File: config.mk
export PLATFORM = ihp-sg13g2
export DESIGN_NAME = tcm_ctrl_flat
export DESIGN_NICKNAME = d
export VERILOG_FILES = /design/src/rtl/simplecore_pkg.sv /design/src/rtl/tcm_ctrl_if.sv /design/src/rtl/tcm_rsp_skid.sv /design/src/rtl/tcm_ctrl.sv /design/src/flat_wrapper.sv
export SDC_FILE = /design/constraint.sdc
export NUM_CORES = 1
export LEC_CHECK = 0
export BUFFER_PORTS_ARGS = -buffer_cell sg13g2_buf_4
export CORE_MARGIN = 24
export CORE_UTILIZATION = 42
export CTS_CLUSTER_SIZE = 6
export DETAILED_ROUTE_END_ITERATION = 12
export PLACE_DENSITY = 0.9
export SETUP_SLACK_MARGIN = 0.4
export SYNTH_ARGS = -nofsm -noshare
export SYNTH_HDL_FRONTEND = slang
export SYNTH_SLANG_ARGS = --single-unit
File: constraint.sdc
create_clock -name clk -period 1 [get_ports clk]
set_input_delay 0.15 -clock clk [delete_from_list [all_inputs] [get_ports clk]]
set_output_delay 0.15 -clock clk [all_outputs]
set_load 0.01 [all_outputs]
File: src/rtl/simplecore_pkg.sv
// Shared constants for the simple core's tightly-coupled memories.
package simplecore_pkg;

  localparam logic [31:0] ItcmBaseAddr = 32'h0000_0000;
  localparam logic [31:0] DtcmBaseAddr = 32'h8000_0000;
  localparam int unsigned TcmDataWidth = 32;
  // Response payload is {err, rdata}.
  localparam int unsigned TcmRspWidth  = TcmDataWidth + 1;

endpackage

File: src/rtl/tcm_ctrl_if.sv
// Command/response valid-ready bus between the core and the TCM controller.
interface tcm_ctrl_if #(
  parameter int unsigned AW = 32,
  parameter int unsigned DW = 32,
  parameter int unsigned MW = DW / 8
);

  logic          cmd_valid;
  logic          cmd_ready;
  logic          cmd_read;
  logic [AW-1:0] cmd_addr;
  logic [DW-1:0] cmd_wdata;
  logic [MW-1:0] cmd_wmask;
  logic          rsp_valid;
  logic          rsp_ready;
  logic [DW-1:0] rsp_rdata;
  logic          rsp_err;

  modport master (
    output cmd_valid, cmd_read, cmd_addr, cmd_wdata, cmd_wmask, rsp_ready,
    input  cmd_ready, rsp_valid, rsp_rdata, rsp_err
  );

  modport slave (
    input  cmd_valid, cmd_read, cmd_addr, cmd_wdata, cmd_wmask, rsp_ready,
    output cmd_ready, rsp_valid, rsp_rdata, rsp_err
  );

endinterface

File: src/rtl/tcm_rsp_skid.sv
// One-entry response skid buffer; a held entry always takes priority over the input.
module tcm_rsp_skid
  import simplecore_pkg::*;
#(
  parameter int unsigned Width = TcmRspWidth
) (
  input  logic             clk,
  input  logic             rst,
  input  logic             in_valid,
  input  logic [Width-1:0] in_data,
  input  logic             ready,
  output logic             out_valid,
  output logic [Width-1:0] out_data,
  output logic             full
);

  logic             skid_v_q, skid_v_d;
  logic [Width-1:0] skid_data_q, skid_data_d;

  assign out_valid = skid_v_q | in_valid;
  assign out_data  = skid_v_q ? skid_data_q : in_data;
  assign full      = skid_v_q;

  always_comb begin
    skid_v_d    = skid_v_q;
    skid_data_d = skid_data_q;
    if (!skid_v_q) begin
      // Capture the input only when it is offered but not taken.
      skid_v_d    = in_valid & ~ready;
      skid_data_d = in_data;
    end else if (ready) begin
      skid_v_d    = in_valid;
      skid_data_d = in_data;
    end
  end

  always_ff @(posedge clk) begin
    if (rst) begin
      skid_v_q    <= 1'b0;
      skid_data_q <= '0;
    end else begin
      skid_v_q    <= skid_v_d;
      skid_data_q <= skid_data_d;
    end
  end

endmodule

File: src/rtl/tcm_ctrl.sv
// Byte-addressed valid/ready front end for the single-port TCM SRAM, one command per cycle.
module tcm_ctrl
  import simplecore_pkg::*;
#(
  parameter int unsigned   DP        = 512,
  parameter int unsigned   DW        = 32,
  parameter int unsigned   MW        = DW / 8,
  parameter int unsigned   AW        = 32,
  parameter int unsigned   RAW       = $clog2(DP),
  parameter logic [AW-1:0] BASE_ADDR = DtcmBaseAddr
) (
  input  logic            clk,
  input  logic            rst,
  tcm_ctrl_if.slave       bus,
  output logic [RAW-1:0]  ram_addr,
  output logic            ram_we,
  output logic [MW-1:0]   ram_wem,
  output logic [DW-1:0]   ram_din,
  input  logic [DW-1:0]   ram_dout
);

  localparam int unsigned RspW = DW + 1;

  logic [AW-1:0]  off;
  logic           err;
  logic           accept;
  logic           skid_full;
  logic [RAW-1:0] cmd_idx;

  logic           p1_v_q, p1_v_d;
  logic           p1_read_q, p1_read_d;
  logic           p1_err_q, p1_err_d;
  logic [RAW-1:0] p1_idx_q, p1_idx_d;

  logic [RspW-1:0] p1_rsp;
  logic [RspW-1:0] out_rsp;

  assign off     = bus.cmd_addr - BASE_ADDR;
  assign err     = (bus.cmd_addr < BASE_ADDR) | (off >= AW'(DP * 4)) | (off[1:0] != 2'b00);
  assign cmd_idx = off[RAW+1:2];

  assign bus.cmd_ready = ~skid_full & ~rst;
  assign accept        = bus.cmd_valid & bus.cmd_ready;

  // Idle cycles re-read the pending P1 word so ram_dout stays stable under stall.
  always_comb begin
    ram_we   = 1'b0;
    ram_wem  = '0;
    ram_din  = '0;
    ram_addr = p1_idx_q;
    if (accept && !err) begin
      ram_addr = cmd_idx;
      if (!bus.cmd_read) begin
        ram_we  = 1'b1;
        ram_wem = bus.cmd_wmask;
        ram_din = bus.cmd_wdata;
      end
    end
  end

  always_comb begin
    p1_v_d    = p1_v_q & skid_full & ~bus.rsp_ready;
    p1_read_d = p1_read_q;
    p1_err_d  = p1_err_q;
    p1_idx_d  = p1_idx_q;
    if (accept) begin
      p1_v_d    = 1'b1;
      p1_read_d = bus.cmd_read;
      p1_err_d  = err;
      p1_idx_d  = cmd_idx;
    end
  end

  always_ff @(posedge clk) begin
    if (rst) begin
      p1_v_q    <= 1'b0;
      p1_read_q <= 1'b0;
      p1_err_q  <= 1'b0;
      p1_idx_q  <= '0;
    end else begin
      p1_v_q    <= p1_v_d;
      p1_read_q <= p1_read_d;
      p1_err_q  <= p1_err_d;
      p1_idx_q  <= p1_idx_d;
    end
  end

  assign p1_rsp = {p1_v_q & p1_err_q,
                   (p1_v_q & p1_read_q & ~p1_err_q) ? ram_dout : {DW{1'b0}}};

  tcm_rsp_skid #(
    .Width (RspW)
  ) u_skid (
    .clk       (clk),
    .rst       (rst),
    .in_valid  (p1_v_q),
    .in_data   (p1_rsp),
    .ready     (bus.rsp_ready),
    .out_valid (bus.rsp_valid),
    .out_data  (out_rsp),
    .full      (skid_full)
  );

  assign bus.rsp_err   = out_rsp[DW];
  assign bus.rsp_rdata = out_rsp[DW-1:0];

endmodule

File: src/flat_wrapper.sv
// flat-port wrapper written by rule: the top's interface ports become plain ports
module tcm_ctrl_flat import simplecore_pkg::*;
#(
  parameter int unsigned   DP        = 512,
  parameter int unsigned   DW        = 32,
  parameter int unsigned   MW        = DW / 8,
  parameter int unsigned   AW        = 32,
  parameter int unsigned   RAW       = $clog2(DP),
  parameter logic [AW-1:0] BASE_ADDR = DtcmBaseAddr
)
  (clk, rst, ram_addr, ram_we, ram_wem, ram_din, ram_dout, bus_cmd_valid, bus_cmd_read, bus_cmd_addr, bus_cmd_wdata, bus_cmd_wmask, bus_rsp_ready, bus_cmd_ready, bus_rsp_valid, bus_rsp_rdata, bus_rsp_err);
  tcm_ctrl_if #(.AW(AW), .DW(DW), .MW(MW)) bus_i ();
  input  logic clk;
  input  logic rst;
  output logic [RAW-1:0] ram_addr;
  output logic ram_we;
  output logic [MW-1:0] ram_wem;
  output logic [DW-1:0] ram_din;
  input  logic [DW-1:0] ram_dout;
  input wire logic [$bits(bus_i.cmd_valid)-1:0] bus_cmd_valid;
  input wire logic [$bits(bus_i.cmd_read)-1:0] bus_cmd_read;
  input wire logic [$bits(bus_i.cmd_addr)-1:0] bus_cmd_addr;
  input wire logic [$bits(bus_i.cmd_wdata)-1:0] bus_cmd_wdata;
  input wire logic [$bits(bus_i.cmd_wmask)-1:0] bus_cmd_wmask;
  input wire logic [$bits(bus_i.rsp_ready)-1:0] bus_rsp_ready;
  output wire logic [$bits(bus_i.cmd_ready)-1:0] bus_cmd_ready;
  output wire logic [$bits(bus_i.rsp_valid)-1:0] bus_rsp_valid;
  output wire logic [$bits(bus_i.rsp_rdata)-1:0] bus_rsp_rdata;
  output wire logic [$bits(bus_i.rsp_err)-1:0] bus_rsp_err;
  assign bus_i.cmd_valid = bus_cmd_valid;
  assign bus_i.cmd_read = bus_cmd_read;
  assign bus_i.cmd_addr = bus_cmd_addr;
  assign bus_i.cmd_wdata = bus_cmd_wdata;
  assign bus_i.cmd_wmask = bus_cmd_wmask;
  assign bus_i.rsp_ready = bus_rsp_ready;
  assign bus_cmd_ready = bus_i.cmd_ready;
  assign bus_rsp_valid = bus_i.rsp_valid;
  assign bus_rsp_rdata = bus_i.rsp_rdata;
  assign bus_rsp_err = bus_i.rsp_err;
  tcm_ctrl #(.DP(DP), .DW(DW), .MW(MW), .AW(AW), .RAW(RAW), .BASE_ADDR(BASE_ADDR)) u_core (.clk(clk), .rst(rst), .bus(bus_i), .ram_addr(ram_addr), .ram_we(ram_we), .ram_wem(ram_wem), .ram_din(ram_din), .ram_dout(ram_dout));
endmodule
After elaboration in Yosys (flattened, before gate mapping)
Index checks and enable logic that the tools add are counted.

Bits of input ports: 105. Output and inout bits: 81. Register bits after elaboration: 46. Word-level logic and storage cells: 42.

Muxes and demuxes: 14. Bitwise operators: 15. Equality and inequality tests: 1. Reductions and logical operators: 3. Order comparisons: 2. $add $sub $neg: 1.

Operators with widths (number): $mux 33 (3); $mux 32 (3); $ge 32x12->1 const B (1); $lt 32x32->1 const B (1); $sub 32x32->32 const B (1); $mux 9 (1); $and 1x1->1 (8); $mux 4 (2); $mux 1 (5); $not 1->1 (4); $or 1x1->1 (3); $ne 2x2->1 const B (1); $reduce_bool 2->1 (1); $logic_and 1x1->1 (1); $logic_not 1->1 (1).

Depth between registers and ports, before layout
Gate-level depths: netlist of the first run.

Depth after elaboration: 7. Gate-level depth with buffers: 7. Depth with buffers taken out: 4.

Cells and area by module
From an unflattened synthesis of the first run, not the netlist that was laid out.

Cells, all modules: 332. Area total of the unflattened synthesis: 5833.3 um^2.

By module, submodules not included: tcm_rsp_skid (times used 1, area an instance 3694.1 um^2, seq. area each 1665.6 um^2, cells each 190); tcm_ctrl (times used 1, area an instance 2139.2 um^2, seq. area each 587.9 um^2, cells each 142).

Worst setup path after synthesis of the first run
OpenSTA, ideal clock, no wires.

Kind: reg-to-output. From: register u_core.u_skid.skid_v_q (netlist: u_core.u_skid.full). To: output ram_addr[0]. Cell stages (with the launch flop): 7. Data arrival time: 0.968 ns. Data required time: 0.850 ns. Path slack: -0.118 ns. Path buffers: 2. Path through: dfrbpq_1 buf_4 nor2_1 nand2_1 nor4_2 buf_4 mux2_1.

Word-level cells in the longest chain between the ends: 5.

Ends and longest elaborated chain: start: declaration (RTL line tcm_rsp_skid.sv:17) `logic skid_v_q, skid_v_d;`; start signal: assignment (RTL line tcm_rsp_skid.sv:42) `skid_v_q <= skid_v_d;`; $not 1->1 (RTL line tcm_ctrl.sv:42) `assign bus.cmd_ready = ~skid_full & ~rst;`; $and 1x1->1 (RTL line tcm_ctrl.sv:42); via bus_cmd_ready (RTL line flat_wrapper.sv:26) `output wire logic [$bits(bus_i.cmd_ready)-1:0] bus_cmd_ready;`; $and 1x1->1 (RTL line tcm_ctrl.sv:43) `assign accept = bus.cmd_valid & bus.cmd_ready;`; $logic_and 1x1->1 (RTL line tcm_ctrl.sv:51) `if (accept && !err) begin`; $mux 9 (RTL line tcm_ctrl.sv:51); end: declaration (RTL line flat_wrapper.sv:15) `output logic [RAW-1:0] ram_addr;`.

The timed path passes the listed nets, and every way through them passes these cells.

Final worst setup path of the first run
From: input bus_cmd_addr[14]. To: output ram_din[0].

Word-level cells in the longest chain between the ends: 7. Elaborated cells on any way between the ends: 8. Those cells by class: 1 x add/sub; 2 x order compare; 1 x mux; 2 x bitwise; 2 x reduce/logical.

Ends and longest elaborated chain: start: declaration (RTL line flat_wrapper.sv:22) `input wire logic [$bits(bus_i.cmd_addr)-1:0] bus_cmd_addr;`; $sub 32x32->32 (RTL line tcm_ctrl.sv:38) `assign off = bus.cmd_addr - BASE_ADDR;`; $ge 32x12->1 (RTL line tcm_ctrl.sv:39) `assign err = (bus.cmd_addr < BASE_ADDR) | (off >= AW'(DP * 4)) | (off[1:0] != 2'b00);`; $or 1x1->1 (*) (2 in a row) (RTL line tcm_ctrl.sv:39); $logic_not 1->1 (*) (RTL line tcm_ctrl.sv:51); $logic_and 1x1->1 (*) (RTL line tcm_ctrl.sv:51); $mux 32 (*) (RTL line tcm_ctrl.sv:51); end: declaration (RTL line flat_wrapper.sv:18) `output logic [DW-1:0] ram_din;`.

Mark *: on every way between the ends. The rest lies on a longest branch, timed or not.

==> results of run 1 <==
Yosys cell counts, drive strengths merged:
| master | number | area share [%] |
|---|---|---|
| nor2 | 37 | 4.9 |
| nand2b | 3 | 0.50 |
| nor4 | 6 | 1.8 |
| dfrbpq | 46 | 42 |
| tiehi | 1 | 0.13 |
| nor2b | 11 | 1.8 |
| nand3b | 2 | 0.47 |
| nor3 | 65 | 11 |
| mux2 | 19 | 6.4 |
| a21oi | 36 | 6.0 |
| inv | 33 | 3.3 |
| and2 | 36 | 6.0 |
| buf | 34 | 7.3 |
| nand4 | 2 | 0.40 |
| nand2 | 5 | 0.67 |
| or2 | 1 | 0.17 |
| a21o | 32 | 7.5 |
| o21ai | 1 | 0.17 |
placed cells by master, fill, tap and decap left out, drive strengths merged:
cell    instances
a21o           32
a21oi          36
and2           36
buf           298
dfrbpq         46
inv            35
mux2           19
nand2           5
nand2b          3
nand3b          2
nand4           2
nor2           37
nor2b          11
nor3           65
nor4            6
o21ai           1
or2             1
tiehi          46
through the flow:
stage / worst slack, ps / power, mW / instance area (µm²)
global placement: -287 / 3.18 / 9450
detailed placement: -349 / 3.20 / 9460
global route: -605 / 4.29 / 11100
CTS: -423 / 4.04 / 10200
finish: -581 / 4.17 / 11100
floorplan: -88.0 / 2.86 / 6810
logic make-up after synthesis:
family	share of synthesized area, %
AO/OA/AOI/OAI	13.7
buffers and inverters	10.6
flip-flops	41.5
multiplexers	6.35
other	0.134
AND/OR/NAND/NOR	27.7
worst max-delay path, delay by kind of cell:
kind,cells,cell delay (ps)
AND/OR/NAND/NOR,4,860
buffers and inverters,4,430
how the worst max path moves through the flow:
stage | start | endpoint | slack [ps] | cells past startpoint
3_3_place_gp | bus_cmd_addr[16] | ram_addr[1] | -290 | 8
5_1_grt | bus_cmd_addr[16] | ram_addr[8] | -610 | 9
2_1_floorplan | bus_cmd_addr[16] | ram_din[22] | -90 | 6
6_report | bus_cmd_addr[14] | ram_din[0] | -580 | 8
3_5_place_dp | bus_cmd_addr[16] | ram_din[8] | -350 | 8
4_1_cts | u_core.u_skid.full | ram_din[8] | -420 | 7
metal layers:
layer | up-vias | part of all wire (%)
Metal1 | 1842 | -
Metal2 | 1834 | 52
Metal3 | 201 | 42
Metal4 | 0 | 6.0
Metal5 | - | 0
area by class of cell:
| class | instances | area (µm²) |
|---|---|---|
| repair buffers | 284 | 4880 |
| multi-input cells | 256 | 3310 |
| flip-flops and latches | 46 | 2260 |
| fillers | 302 | 1270 |
| tie cells | 46 | 334 |
| inverters | 33 | 180 |
| clock buffers | 14 | 167 |
| clock inverters | 2 | 10.9 |
power by group through the flow:
stage	clock network [mW]	logic (mW)	registers, mW
2_1_floorplan	0	0.279	2.58
3_3_place_gp	0	0.590	2.59
3_5_place_dp	0	0.606	2.59
4_1_cts	0.840	0.644	2.56
5_1_grt	0.931	0.804	2.56
6_report	0.845	0.763	2.56
registers in the layout, summed over array words and instances (netlist names):
signal / count
u_core.p1_err_q: 1
u_core.p1_idx_q: 9
u_core.u_skid.full: 1
u_core.p1_v_q: 1
u_core.p1_read_q: 1
u_core.u_skid.skid_data_q: 33
repair_timing:
action | in CTS | in global routing
gates resized for setup | 65 | 111
hold buffers | 0 | 0
setup buffers | 12 | 14
pin swaps | 28 | 31
setup endpoints to repair | 127 | 127
==> out/summary.txt, run 1 <==
Core Area: 0.0124 mm²
final cell count without fillers: 681
failing checks: setup timing
Layout Utilization: 89.8%
die height: 162 µm
worst reg2reg startpoint: u_core.u_skid.full
FF-to-FF setup slack: -210 ps
HP Class: in2reg
Die Wd: 162 µm
FMAX: 632 MHz
IO buf count: 185
Comb power frac: 18.3%
grt peak-use layer: Metal2
Final min period: 1580 ps
largest net degree at the start of global routing: 9
clock buffer depth: 2
number of global-route vias before repair: 3751
n_taps: 0
routed vias: 3877
wl on Metal2: 12.1 mm
GR Overflow Total: 0
synthesis-to-layout area growth: 105%
GRT Resource Usage Total: 9.84%
internal power: 3.38 mW
status: finished, violations left
Max stage delay on crit path: 260 ps
CP Launch Type: primary input
PnR worst setup slack: -581 ps
share of cells above drive strength 1: 58.4%
register area share after synthesis: 41.5%
ant diodes: 0
grt Metal3 use: 15.7%
#FFs+latches synth: 46
wire length on Metal3: 9.74 mm
hold slack: 105 ps
max-fanout violation count: 0
Clock H-tree levels: 3
mean area per synthesized cell: 14.7 µm²
most used cell, CP: buf_4
reg-to-reg endpoint: u_core.p1_err_q
critical path's slowest cell: nor4_1
Core Rows: 29
CP Capture Type: output pin
Inst Count DP: 639
clk sinks: 46
drt first pass iters: 4
initial core utilization: 43.7%
initial antenna violation count: 0
critical path, cell by cell: buf_4 -> nor4_1 -> nand2_1 -> nor4_2 -> buf_4 -> buf_2 -> and2_1 -> buf_8
CTS tree: built
Max IR drop VDD: 0.00563 V
CTS Buf Count: 9
kind of critical path: in2out
Crit path arrival time: 1430 ps
drt drc: 0
CP max FO: 6
cell area power density: 374 mW/mm²
Placer Congestion: 0.625
total negative slack: -36380 ps
final slew viol count: 0
Post-Syn Area: 0.00543 mm²
Starting DRT DRC Count: 323
ANT nets after route: 0
Critical Path RT: 850 ps
Syn Inst Count: 370
Clk Latency, worst-skew pair: 240 ps
DR WL/cell: 34.1 µm
WHS Endpoint: u_core.p1_idx_q[0]
vias per inst: 5.69
hold path start: bus_cmd_addr[2]
Final Cycle Share: 158%
Metal4 Usage GRT: 0%
Sw Share: 18.8%
Clock power frac: 20.3%
# setup viols final: 108
Worst slew margin: 89.3%
Clock transition at path regs: 50 ps
P_sw: 0.785 mW
Synth cell types: 23
RSZ-0062 raised after global routing: yes
final HPWL from detailed placement: 14.9 mm
Reg power frac: 61.4%
global-route wire length before repair: 28.5 mm
die area: 0.0261 mm²
length in cells of the worst reg-to-reg path: 8
Worst Hold Depth: 2
leak pwr: 246 nW
layout net count: 781
total wire length: 23.2 mm
clk_skew: 10.2 ps
Slew @ Worst Pin: 268 ps
final hold violations: 0
I/O pins: 186
clock root cell: buf_4
Metal2 Use GR: 24.7%
Routed Metal4 length: 1.39 mm
Synth warnings: 1
max cap viols: 0
Power figures use the tool's default switching activity.
==> run 2, diff against run 1 <==
Settings changed: PLACE_DENSITY 0.9 to 0.78.
==> run 2 against run 1 <==
  * The run still ends with setup timing unresolved
  * Sequential power hardly changed
  * Clock-buffer cell count stayed put
  * Via count is 1.3% lower
  * Clock power is 2% higher
  * Power is 1.2% higher
  * Cell area is 1.5% higher
  * Maximum frequency is 12% higher
  * Register-to-register slack hardly changed
  * Non-clock buffer count stayed put
  * Utilization is 1.3 points higher
  * Die area stayed put
  * Critical path depth is 1 lower
==> out/summary.txt, run 2 (synthesized netlist as in run 1, its figures left out) <==
layout net count: 781 (unchanged)
drt first pass iters: 4 (unchanged)
# setup viols final: 114 (+5.6%)
wire length on Metal3: 9.70 mm (-0.48%)
Clk Latency, worst-skew pair: 240 ps (about the same)
status: finished, violations left
clk_skew: 5.03 ps (-5.18 ps)
clock root cell: buf_4
Critical Path RT: 850 ps (about the same)
Place WS: -335 ps (+14.5 ps)
global-route wire length before repair: 29.1 mm (+2.1%)
Largest register FFs: 33 (unchanged)
Routed Metal4 length: 1.02 mm (-26%)
largest net degree at the start of global routing: 9 (unchanged)
Final min period: 1410 ps (-171 ps)
GRT Resource Usage Total: 10.1% (+0.27 points)
Slew @ Worst Pin: 222 ps (-45.9 ps)
most frequent cells in the layout: 163 x buf_4, 67 x buf_8, 64 x nor3_2
DR WL/cell: 32.8 µm (-3.9%)
# fillers: 298 (-1.3%)
die height: 162 µm (unchanged)
clk sinks: 46 (unchanged)
Worst slew margin: 91.1% (+1.8 points)
total wire length: 22.3 mm (-3.9%)
drt drc: 0 (unchanged)
PnR worst setup slack: -410 ps (+171 ps)
kind of critical path: reg2out
Die Wd: 162 µm (unchanged)
Core Area: 0.0124 mm² (unchanged)
failing checks: setup timing
GR Overflow Total: 0 (unchanged)
HP Class: in2reg
n_taps: 0 (unchanged)
max-fanout violation count: 0 (unchanged)
Starting DRT DRC Count: 319 (-1.2%)
clock buffer depth: 2 (unchanged)
routed vias: 3826 (-1.3%)
wl on Metal2: 11.6 mm (-4.0%)
I/O pins: 186 (unchanged)
final slew viol count: 0 (unchanged)
Placer Congestion: 0.636 (+1.7%)
initial antenna violation count: 0 (unchanged)
cell area power density: 373 mW/mm² (-0.30%)
synthesis-to-layout area growth: 108%
RSZ-0062 raised after global routing: yes
IO buf count: 185 (unchanged)
Core Rows: 29 (unchanged)
Max IR drop VDD: 0.00683 V (+21%)
commonest non-fill, non-tap cell in the layout: buf_4
number of global-route vias before repair: 3774 (+0.61%)
max cap viols: 0 (unchanged)
share of cells above drive strength 1: 56.2% (-2.2 points)
CP Launch Type: flip-flop
initial core utilization: 43.7% (unchanged)
final cell count without fillers: 681 (unchanged)
final HPWL from detailed placement: 15.0 mm (+0.92%)
Largest regs: u_core.u_skid.skid_data_q x33, u_core.p1_idx_q x9
vias per inst: 5.62 (-1.3%)
Top reg by flops: u_core.u_skid.skid_data_q
CP Capture Type: output pin
Final Cycle Share: 141% (-17 points)
Crit path arrival time: 1260 ps (-170 ps)
total negative slack: -31360 ps (+5020 ps)
CTS tree: built
CP max FO: 6 (unchanged)
die area: 0.0261 mm² (unchanged)
Clock H-tree levels: 3 (unchanged)
# hold bufs at CTS: 0 (unchanged)
ANT nets after route: 0 (unchanged)
ant diodes: 0 (unchanged)
FMAX: 709 MHz (+12%)
CTS Buf Count: 9 (unchanged)
Inst Count DP: 634 (-0.78%)
leak pwr: 235 nW (-4.4%)
final hold violations: 0 (unchanged)
Clock transition at path regs: 50 ps (about the same)
-- run 2: worst max-delay path, cell delays in order, from the launching register on --
cell,delay [ps]
dfrbpq_2,200
nor2_2,70
nand4_1,130
nor4_2,150
buf_2,160
buf_2,120
and2_1,110
buf_4,100
-- run 2: layout make-up --
cell class	instances	area, µm²	share of cell area [%]
Multi-Input combinational cell	256	3300	29.2
Sequential cell	46	2260	20.0
Inverter	33	180	1.59
Clock buffer	14	167	1.48
Timing Repair Buffer	284	5060	44.7
Clock inverter	2	10.9	0.0963
Tie cell	46	334	2.95
-- run 2: worst paths after layout --
check	from	to	slack, ps	depth (start not counted)
worst max-delay path	u_core.u_skid.full	ram_din[19]	-410	7
worst min-delay path	bus_cmd_addr[5]	u_core.p1_idx_q[3]	110	2
worst max register to register	u_core.u_skid.full	u_core.u_skid.skid_data_q[5]	-200	10
worst min register to register	u_core.u_skid.skid_data_q[19]	u_core.u_skid.skid_data_q[19]	320	2
-- run 2: where the power goes --
group          internal, mW  switching (mW)
clock                 0.394           0.466
sequential             2.54          0.0185
combinational         0.485           0.313
total                  3.42           0.798
-- run 2: metrics by stage --
step                hold slack (ps)  area [µm²]  power (mW)  util [%]
global route                   80.8       11300        4.35      91.1
global placement                295        9410        3.18      75.8
CTS                             101       11000        4.13      88.4
floorplan                       258        6810        2.86         -
finish                          106       11300        4.22      91.1
detailed placement              303        9420        3.19      75.9
-- run 2: metal layers --
metal,global-route usage [%],vias to the layer above,part of all wire (%)
Metal1,-,1848,-
Metal2,25.4,1815,52
Metal3,15.9,163,43
Metal4,0.190,0,4.6
Metal5,0,-,0
-- run 2: repair_timing --
item                                    in CTS  in global routing
resized for setup                          129                 35
setup buffers                               26                  5
endpoints found under the hold margin        0                  0
endpoints found under the setup margin     127                127
pin swaps                                   17                 13
